`config.mk`:
```
export PLATFORM = ihp-sg13g2
export DESIGN_NAME = dmem_byte_lane_seq
export DESIGN_NICKNAME = d
export VERILOG_FILES = /design/src/rtl/dmem_byte_lane_seq.sv
export SDC_FILE = /design/constraint.sdc
export NUM_CORES = 1
export LEC_CHECK = 0
export BUFFER_PORTS_ARGS = -buffer_cell sg13g2_buf_2
export CAP_MARGIN = 20
export CORE_AREA = 24 24 134 191
export CTS_CLUSTER_DIAMETER = 120
export DETAILED_ROUTE_END_ITERATION = 16
export DIE_AREA = 0 0 158 215
export PLACE_DENSITY = 0.8
export SLEW_MARGIN = 20
export SYNTH_ARGS = -nofsm -noshare
export SYNTH_HDL_FRONTEND = slang
export SYNTH_SLANG_ARGS = --single-unit
```
`constraint.sdc`:
```
create_clock -name clk -period 3.38 [get_ports clk]
set_input_delay 0.507 -clock clk [delete_from_list [all_inputs] [get_ports clk]]
set_output_delay 0.507 -clock clk [all_outputs]
set_load 0.01 [all_outputs]
```
`src/rtl/dmem_byte_lane_seq.sv`:
```
// dmem_byte_lane_seq: byte-lane load/store sequencer for a byte-wide data RAM; optional ALIGN_CHECK_EN enables misalignment suppression
module dmem_byte_lane_seq #(
    parameter int ADDR_W = 13,
    parameter int DATA_W = 32
) (
    input  logic              clk,
    input  logic              rst,
    input  logic              start,
    input  logic [2:0]        num,
    input  logic              we,
    input  logic [DATA_W-1:0] wdata,
    input  logic [ADDR_W-1:0] byte_addr,
    input  logic              byte_valid,
    output logic [ADDR_W-1:0] ram_addr,
    output logic              ram_we,
    output logic [7:0]        ram_wdata,
    input  logic [7:0]        ram_rdata,
    output logic [31:0]       rdata,
    output logic              busy,
    output logic              done,
    output logic              misalign
);
    typedef enum logic [1:0] {IDLE, ACTIVE, DRAIN, FIN} state_t;
    state_t state, state_nx;
    logic [2:0] num_q;
    logic we_q;
    logic [DATA_W-1:0] wdata_q;
    logic [31:0] sh, sh_nx, ext;
    logic [2:0] k, n;
    logic [1:0] c;
    logic pend, beat, last, bad;
    logic [ADDR_W-1:0] addr_q;
    // beat qualification, RAM drive, lane merge and extension
    always_comb begin
        n = (num_q == 3'b001 || num_q == 3'b010) ? 3'd2 :
            (num_q == 3'b011 || num_q == 3'b100) ? 3'd1 : 3'd4;
        beat = state == ACTIVE && byte_valid && k < n && !start;
        last = beat && k == n - 3'd1;
`ifdef ALIGN_CHECK_EN
        bad = beat && k == 3'd0 && ((n == 3'd4 && byte_addr[1:0] != 2'b00) || (n == 3'd2 && byte_addr[0]));
`else
        bad = 1'b0;
`endif
        ram_addr = beat ? byte_addr : addr_q;
        ram_we = beat && we_q && !bad;
        ram_wdata = wdata_q[{k[1:0], 3'b000} +: 8];
        sh_nx = pend ? (sh | (32'(ram_rdata) << {c, 3'b000})) : sh;
        ext = num_q == 3'b001 ? {{16{sh_nx[15]}}, sh_nx[15:0]} :
              num_q == 3'b010 ? {16'h0000, sh_nx[15:0]} :
              num_q == 3'b011 ? {{24{sh_nx[7]}}, sh_nx[7:0]} :
              num_q == 3'b100 ? {24'h000000, sh_nx[7:0]} : sh_nx;
    end
    // next state: start always restarts; stores skip DRAIN; misaligned access ends at first beat
    always_comb begin
        state_nx = start ? ACTIVE :
                   (state == ACTIVE && bad) ? FIN :
                   (state == ACTIVE && last) ? (we_q ? FIN : DRAIN) :
                   state == DRAIN ? FIN :
                   state == FIN ? IDLE : state;
    end
    // state register
    always_ff @(posedge clk or posedge rst) begin
        if (rst) state <= IDLE;
        else state <= state_nx;
    end
    // access latches, beat/capture counters, load assembly and status outputs
    always_ff @(posedge clk or posedge rst) begin
        if (rst) begin
            num_q <= '0;
            we_q <= 1'b0;
            wdata_q <= '0;
            sh <= '0;
            k <= '0;
            c <= '0;
            pend <= 1'b0;
            addr_q <= '0;
            rdata <= '0;
            busy <= 1'b0;
            done <= 1'b0;
            misalign <= 1'b0;
        end else begin
            addr_q <= ram_addr;
            done <= 1'b0;
            misalign <= 1'b0;
            if (start) begin
                num_q <= num;
                we_q <= we;
                wdata_q <= wdata;
                k <= '0;
                c <= '0;
                sh <= '0;
                pend <= 1'b0;
                busy <= 1'b1;
            end else begin
                pend <= beat && !we_q && !bad;
                if (beat) k <= k + 3'd1;
                if (pend) begin
                    sh <= sh_nx;
                    c <= c + 2'd1;
                end
                if ((state == ACTIVE && (bad || (last && we_q))) || state == DRAIN) begin
                    busy <= 1'b0;
                    done <= 1'b1;
                    misalign <= bad;
                end
                if (state == DRAIN) rdata <= ext;
            end
        end
    end
endmodule
```
==> metrics, run 1 <==
DRT Pass-1 Iters=4; Worst EP required=2.87 ns; vias post-DR=3813; clk slew on worst S/H paths=0.02 ns; DR iter-0 viols=195; Post-CTS Setup Inserts=0; clock root buffer master=buf_8; hold path depth=1; period utilization=75.59%; final core utilization=68.27%; global-route wire length before repair=29720 µm; Final #Nets=690; vias in the first global route=4110; ys flop type=dfrbpq_1; sequential element share of the synthesized area=63.61%; Die Area=33970 µm²; Port Buffer Count=116; gpl congestion=0.5554; num rows=43; antenna cells=0; Cells after Synth=434; fmax=391.4 MHz; grt ovf=0; Multi-input gate area=3041 µm²; max-fanout violation count=1; CTS tree=built; largest net degree at the start of global routing=17; initial antenna violation count=0; worst slew pin tran=0.3764 ns; PD cells=370.0 nW/µm²; RSZ-0062 raised after global routing=false; clock insertion delay at the later pin of the skew report=0.36 ns; worst vdd ir=3881 µV; H-tree Lvls=5; Routed Antenna Nets=0; drt wl/cell=30.58 µm; Starting Density=53.02%; CTS max path bufs=3; Yosys warnings=1; fin worst setup slack=0.8252 ns; Fillers=765; CP Class=flip-flop to output pin; share of cells above drive strength 1=27.22%; Mean Syn Cell Area=21.83 µm²; top cells by area, synth=dfrbpq_1 64%, mux2_1 11%, nor2_1 4.4%, o21ai_1 3.9%, a21oi_1 3.3%; PostCTS Resize Cnt=0; Worst Setup End Kind=output pin; #FFs+latches synth=123; Cell variety after synth=29; Critical Path Source Type=flip-flop; Hold WC Path Type=flip-flop to flip-flop; top cell type's share of synthesized area=63.61%; Well Taps=0; vias per cell=6.033; Clock Skews=0.006483 ns; final WL=19330 µm; total CTS buffers=49; failing checks=fanout limit; total track usage=7.945%; Die Wd=158 µm; outcome=finished with violations; pre-CTS WS=1.222 ns; CTS sink cnt=123; Die Span Y=215 µm; minimum clock period=2.555 ns; post-DP HPWL=14790 µm; area grow syn2layout=28.77%; Post-Syn Nets=495; final routed DRC violation total=0; hold buffers post-CTS=0; crit-path max FO=7; Final Hold Vio Count=0; Pins Over Slew Limit=0; most frequent cells in the layout=123 x dfrbpq_1, 116 x buf_2, 58 x nor2_1; Core Region=17870 µm²; post-synthesis cell area=9473 µm²; Total Power=4514 µW; Ports=118; Worst slew margin=84.99%; Sequential Area=6026 µm²; cell accounting for the most synthesized area=dfrbpq_1; cell depth of the worst flop-to-flop path=8; Pleak=0.4630 µW; # setup viols final=0; max cap viols=0; setup TNS=0 ns; CP Data Arrival Time=2.05 ns; most common cell after layout, fill and taps aside=dfrbpq_1
metrics by stage:
stage | instances | hold slack (ns) | cell area [µm²]
floorplan | 434 | 0.2321 | 9473
global placement | 578 | 0.2429 | 10670
detailed placement | 578 | 0.2547 | 10670
CTS | 632 | 0.2659 | 12200
global route | 632 | 0.2827 | 12200
finish | 632 | 0.2614 | 12200
logic make-up (layout without fill, tap and decap cells):
family | after synthesis | count (layout) | share of synthesized area [%]
compound gates | 95 | 95 | 9.532
xor+xnor | 5 | 5 | 0.7662
mux | 63 | 63 | 13.75
simple gates | 95 | 95 | 8.045
buf+inv | 52 | 250 | 4.214
other cells | 1 | 1 | 0.07662
flops | 123 | 123 | 63.61
worst max-delay path, cell delays in order, from the launching register on:
cell,delay (ns)
dfrbpq_1,0.21
buf_1,0.22
inv_1,0.17
a22oi_1,0.10
a21oi_1,0.08
o21ai_1,0.17
buf_1,0.21
buf_1,0.21
mux2_1,0.22
buf_2,0.09
flip-flops by register name, indices dropped and copies added (netlist names):
signal   count
addr_q      13
busy         1
c            2
done         1
k            3
num_q        3
pend         1
rdata       32
sh          32
state        2
wdata_q     32
we_q         1
report_power, final:
group,switching [µW],internal (µW)
logic,194,190
registers,50.2,2140
clock network,541,1400
total,785,3730
Yosys cell counts (all sizes together) (2+ instances only):
cell,number
a21oi,35
a22oi,18
and2,2
buf,27
dfrbpq,123
inv,25
mux2,55
mux4,8
nand2,16
nand3,2
nand4,2
nor2,61
nor2b,4
nor3,2
nor4,2
o21ai,41
or3,2
xnor2,4
metal layers:
metal	wire (µm)	GRT usage (%)	vias to the layer above
Metal1	-	-	2010
Metal3	7827	11.21	66
Metal4	408	0	0
Metal5	0	0	-
Metal2	11090	21.72	1737
area by class of cell:
cell class | count | share of cell area [%]
clock buffers | 49 | 12.33
clock inverters | 5 | 0.2231
inverters | 25 | 1.160
multi-input cells | 258 | 24.93
flip-flops and latches | 123 | 49.40
tie cells | 1 | 0.05950
repair buffers | 171 | 11.90
final timing paths:
check	startpoint	endpoint	slack, ns
worst max-delay path	k[0]	ram_addr[0]	0.83
worst min-delay path	we_q	pend	0.26
worst max register to register	k[0]	addr_q[0]	1.66
worst min register to register	we_q	pend	0.26
max in group asynchronous	rst	rdata[9]	1.97
min in group asynchronous	rst	done	0.60
Note: power is estimated with default switching activity, not from simulation.
==> run 2, diff against run 1 <==
==> constraint.sdc (replaced) <==
create_clock -name clk -period 2.45 [get_ports clk]
set_input_delay 0.3675 -clock clk [delete_from_list [all_inputs] [get_ports clk]]
set_output_delay 0.3675 -clock clk [all_outputs]
set_load 0.01 [all_outputs]
==> run 2 against run 1 <==
Against the previous run:
- critical path depth is 2 lower
- critical path type unchanged
- clock power increased by 38%
- setup slack worse by 0.66 ns
- non-clock buffer count shrank 3
- clock skew hardly changed
- sequential power grew 37%
- sequential share of layout area grew 0.073 points
- total power up 38%
- flip-flop and latch count did not move
- routed wire length decreased by 0.45%
- the flow still finishes with violations (fanout limit)
- register-to-register slack worse by 0.92 ns
- first-iteration DRC count fell by 20%
==> metrics, run 2 (same netlist as run 1, synthesis figures left out) <==
crit-path max FO=7; worst-path cell chain=buf_1, nand2b_1, a21oi_1, o21ai_1, buf_1, mux2_1, buf_2; CTS sink cnt=123; Multi-input gate area=3041 µm²; most common cell after layout, fill and taps aside=dfrbpq_1; clock group share of total power=43.1%; P_sw=1068 µW; post-DP HPWL=14790 µm; vias in the first global route=4180; period utilization=93.22%; DR iter-0 viols=156; fmax=437.9 MHz; Core Region=17870 µm²; total CTS buffers=49; initial antenna violation count=0; Final Hold Vio Count=0; grt ovf=0; final design instance area without fill=12180 µm²; Worst Setup End Kind=output pin; clock insertion delay at the later pin of the skew report=0.36 ns; biggest registers after layout=rdata (32), sh (32), wdata_q (32); vias per cell=6.134; Clock Skews=0.006884 ns; setup TNS=0 ns; Routed Antenna Nets=0; failing checks=fanout limit; minimum clock period=2.284 ns; outcome=finished with violations; Final #Nets=687; PD cells=509.9 nW/µm²; CP Data Arrival Time=1.92 ns; vias post-DR=3858; Switching Fraction=17.19%; worst slew pin tran=0.3914 ns; Hold WC Path Type=input pin to flip-flop; sequential power share=48.5%; CTS max path bufs=3; H-tree Lvls=5; RSZ-0062 raised after global routing=false; most frequent cells in the layout=123 x dfrbpq_1, 117 x buf_2, 58 x nor2_1; Worst slew margin=84.39%; clk slew on worst S/H paths=0.02 ns; total track usage=7.886%; CP Class=flip-flop to output pin; final routed DRC violation total=0; Well Taps=0; Comb power frac=8.5%; Largest stage delay, worst path=0.33 ns; # setup viols final=0; num rows=43; Critical Path Source Type=flip-flop; Worst EP required=2.08 ns; Critical-path top delay cell=o21ai_1; Die Span Y=215 µm; most used cell, CP=buf_1; clock root buffer master=buf_8; max-fanout violation count=1; PostCTS Resize Cnt=0; Die Wd=158 µm; gpl congestion=0.5694; Starting Density=53.02%; worst vdd ir=7109 µV; antenna cells=0; Placement Cell Area=10650 µm²; area grow syn2layout=28.58%; drt wl/cell=30.59 µm; Fillers=791; share of cells above drive strength 1=27.66%; Sequential Area=6026 µm²; Pleak=0.4589 µW; DRT Pass-1 Iters=4; largest net degree at the start of global routing=17; CTS tree=built; global-route wire length before repair=29410 µm; Ports=118; final WL=19240 µm; Pins Over Slew Limit=0; Port Buffer Count=116; Die Area=33970 µm²; max cap viols=0; hold buffers post-CTS=0; P_int=5143 µW; Post-CTS Setup Inserts=0
-- run 2: cell types whose count changed in the layout (fill, tap and decap cells not counted) --
cell   change
inv_1      -1
buf_2      +1
buf_1      -4
inv_2      +1
-- run 2: routing by layer --
metal	global-route usage, %	routed length, µm	vias up	part of all wire, %
Metal5	0	4	-	0.021
Metal3	11.81	8197	68	43
Metal1	-	-	1987	-
Metal2	20.68	10700	1801	56
Metal4	0	335	2	1.7
-- run 2: path summary, 6_finish.rpt --
path	end	slack, ns	from	cells past startpoint
max	ram_addr[4]	0.17	num_q[2]	7
min	we_q	0.18	we	3
max reg2reg	k[1]	0.74	num_q[2]	8
min reg2reg	pend	0.25	we_q	1
max in group asynchronous	wdata_q[25]	1.44	rst	5
min in group asynchronous	sh[18]	0.27	rst	2
-- run 2: worst max-delay path: cells and delay by family (launching register included) --
kind            cells  cell delay [ns]
flops               1             0.20
compound gates      2             0.43
simple gates        1             0.16
mux                 1             0.22
buf+inv             3             0.54
-- run 2: area by class of cell --
cell class / instances / area share [%]
clock buffer: 49 / 12.35
multi-input combinational: 258 / 24.97
sequential: 123 / 49.47
inverter: 25 / 1.177
clock inverter: 5 / 0.2234
tie: 1 / 0.05959
timing repair buffer: 168 / 11.75
-- run 2: through the flow --
step	util [%]	std cells	setup WS [ns]	total power (µW)	hold WS, ns
3_3_place_gp	59.60	575	0.6441	3542	0.2418
4_1_cts	68.17	629	0.1472	6237	0.1620
6_report	68.17	629	0.1662	6211	0.1811
5_1_grt	68.17	629	0.02183	6389	0.1576
3_5_place_dp	59.60	575	0.5549	3560	0.2438
2_1_floorplan	-	434	0.7957	3315	0.2321
-- run 2: power by group through the flow --
stage	Combinational, µW	Sequential (µW)	Clock (µW)
floorplan	292	3020	0
global placement	517	3020	0
detailed placement	531	3030	0
CTS	535	3010	2690
global route	577	3020	2790
finish	526	3010	2680
==> run 3, diff against run 2 <==
--- a/config.mk
+++ b/config.mk
@@ -11,6 +11,7 @@
 export CTS_CLUSTER_DIAMETER = 120
 export DETAILED_ROUTE_END_ITERATION = 16
 export DIE_AREA = 0 0 158 215
+export MAX_ROUTING_LAYER = Metal4
 export PLACE_DENSITY = 0.8
 export SLEW_MARGIN = 20
 export SYNTH_ARGS = -nofsm -noshare
==> run 3 against run 2 <==
Against the previous run:
- the run still ends with fanout limit unresolved
- first-iteration DRC count decreased by 5.1%
- fmax increased by 0.25%
- clock skew about the same
- sequential power about the same
- setup slack improved by 0.0057 ns
- core utilization unchanged
- total power about the same
- via count decreased by 0.91%
- largest cell class unchanged
==> metrics, run 3 (same netlist as run 1, synthesis figures left out) <==
Pins Over Slew Limit=0; Well Taps=0; drt wl/cell=30.58 µm; CP Data Arrival Time=1.91 ns; clk slew on worst S/H paths=0.02 ns; DRT Pass-1 Iters=4; clock insertion delay at the later pin of the skew report=0.36 ns; max cap viols=0; Die Span Y=215 µm; Routed Antenna Nets=0; hold buffers post-CTS=0; largest net degree at the start of global routing=17; Final #Nets=687; failing checks=fanout limit; Placement Cell Area=10650 µm²; grt ovf=0; minimum clock period=2.278 ns; WL Metal4=229 µm; # setup viols final=0; worst vdd ir=7116 µV; Final Hold Vio Count=0; PostCTS Resize Cnt=0; clock root buffer master=buf_8; Sequential Area=6026 µm²; worst slew pin tran=0.3836 ns; Critical Path Source Type=flip-flop; Hold WC Path Type=input pin to flip-flop; final design instance area without fill=12180 µm²; global-route wire length before repair=29510 µm; vias in the first global route=4201; post-DP HPWL=14790 µm; most common cell after layout, fill and taps aside=dfrbpq_1; vias post-DR=3823; setup TNS=0 ns; max-fanout violation count=1; Post-CTS Setup Inserts=0; most used cell, CP=buf_1; final core utilization=68.17%; area grow syn2layout=28.58%; Multi-input gate area=3041 µm²; initial antenna violation count=0; hold_ws=0.1797 ns; outcome=finished with violations; Critical-path top delay cell=o21ai_1; fmax=439.0 MHz; PD cells=510.2 nW/µm²; final WL=19230 µm; Worst slew margin=84.70%; Metal2 WL=10760 µm; Largest stage delay, worst path=0.32 ns; Fillers=791; crit-path max FO=7; worst-path cell chain=buf_1, nand2b_1, a21oi_1, o21ai_1, buf_1, mux2_1, buf_2; CTS sink cnt=123; gpl congestion=0.7108; H-tree Lvls=5; Starting Density=53.02%; period utilization=92.98%; Pleak=0.4589 µW; CTS tree=built; DR iter-0 viols=148; Worst Setup End Kind=output pin; CTS max path bufs=3; CP Class=flip-flop to output pin; final routed DRC violation total=0; total track usage=10.92%; RSZ-0062 raised after global routing=false; total CTS buffers=49; Die Wd=158 µm; Worst EP required=2.08 ns; antenna cells=0; vias per cell=6.078; Core Region=17870 µm²; Die Area=33970 µm²; Port Buffer Count=116; Metal3 wire len=8246 µm; Ports=118; share of cells above drive strength 1=27.66%; most frequent cells in the layout=123 x dfrbpq_1, 117 x buf_2, 58 x nor2_1; Clock Skews=0.006386 ns; biggest registers after layout=rdata (32), sh (32), wdata_q (32); num rows=43
[run 3: cell counts in the layout (fill, tap and decap cells not counted)]
No cell type changed its count.
[run 3: worst max-delay path, delay by kind of cell, from the launching register on]
family	cells	cell delay, ns
flops	1	0.20
compound gates	2	0.42
simple gates	1	0.16
buf+inv	3	0.54
mux	1	0.22
[run 3: cell type report]
type / count / share of cell area, %
Tie cell: 1 / 0.05959
Inverter: 25 / 1.177
Sequential cell: 123 / 49.47
Multi-Input combinational cell: 258 / 24.97
Clock inverter: 5 / 0.2234
Timing Repair Buffer: 168 / 11.75
Clock buffer: 49 / 12.35
[run 3: stage by stage]
| step | cells | power, µW | setup WS, ns |
|---|---|---|---|
| after detailed placement | 575 | 3560 | 0.5549 |
| after global routing | 629 | 6391 | 0.02146 |
| after floorplan | 434 | 3315 | 0.7957 |
| after global placement | 575 | 3542 | 0.6441 |
| final | 629 | 6214 | 0.1719 |
| after CTS | 629 | 6237 | 0.1472 |
[run 3: per-layer routing]
metal / part of all wire [%] / GRT usage [%]
Metal3: 43 / 11.80
Metal4: 1.2 / 0
Metal2: 56 / 20.72
Metal5: 0 / -
[run 3: where the power goes]
group          internal (µW)  switching [µW]  total [µW]
clock                   1940             739        2680
combinational            261             267         528
sequential              2950            64.6        3010
total                   5140            1070        6210
[run 3: worst paths after layout]
path / depth (start not counted) / from / end / slack, ns
worst max register to register: 8 / num_q[2] / k[1] / 0.74
max in group asynchronous: 5 / rst / wdata_q[25] / 1.44
worst min-delay path: 3 / we / we_q / 0.18
worst min register to register: 1 / we_q / pend / 0.25
min in group asynchronous: 2 / rst / sh[18] / 0.28
worst max-delay path: 7 / num_q[2] / ram_addr[4] / 0.17
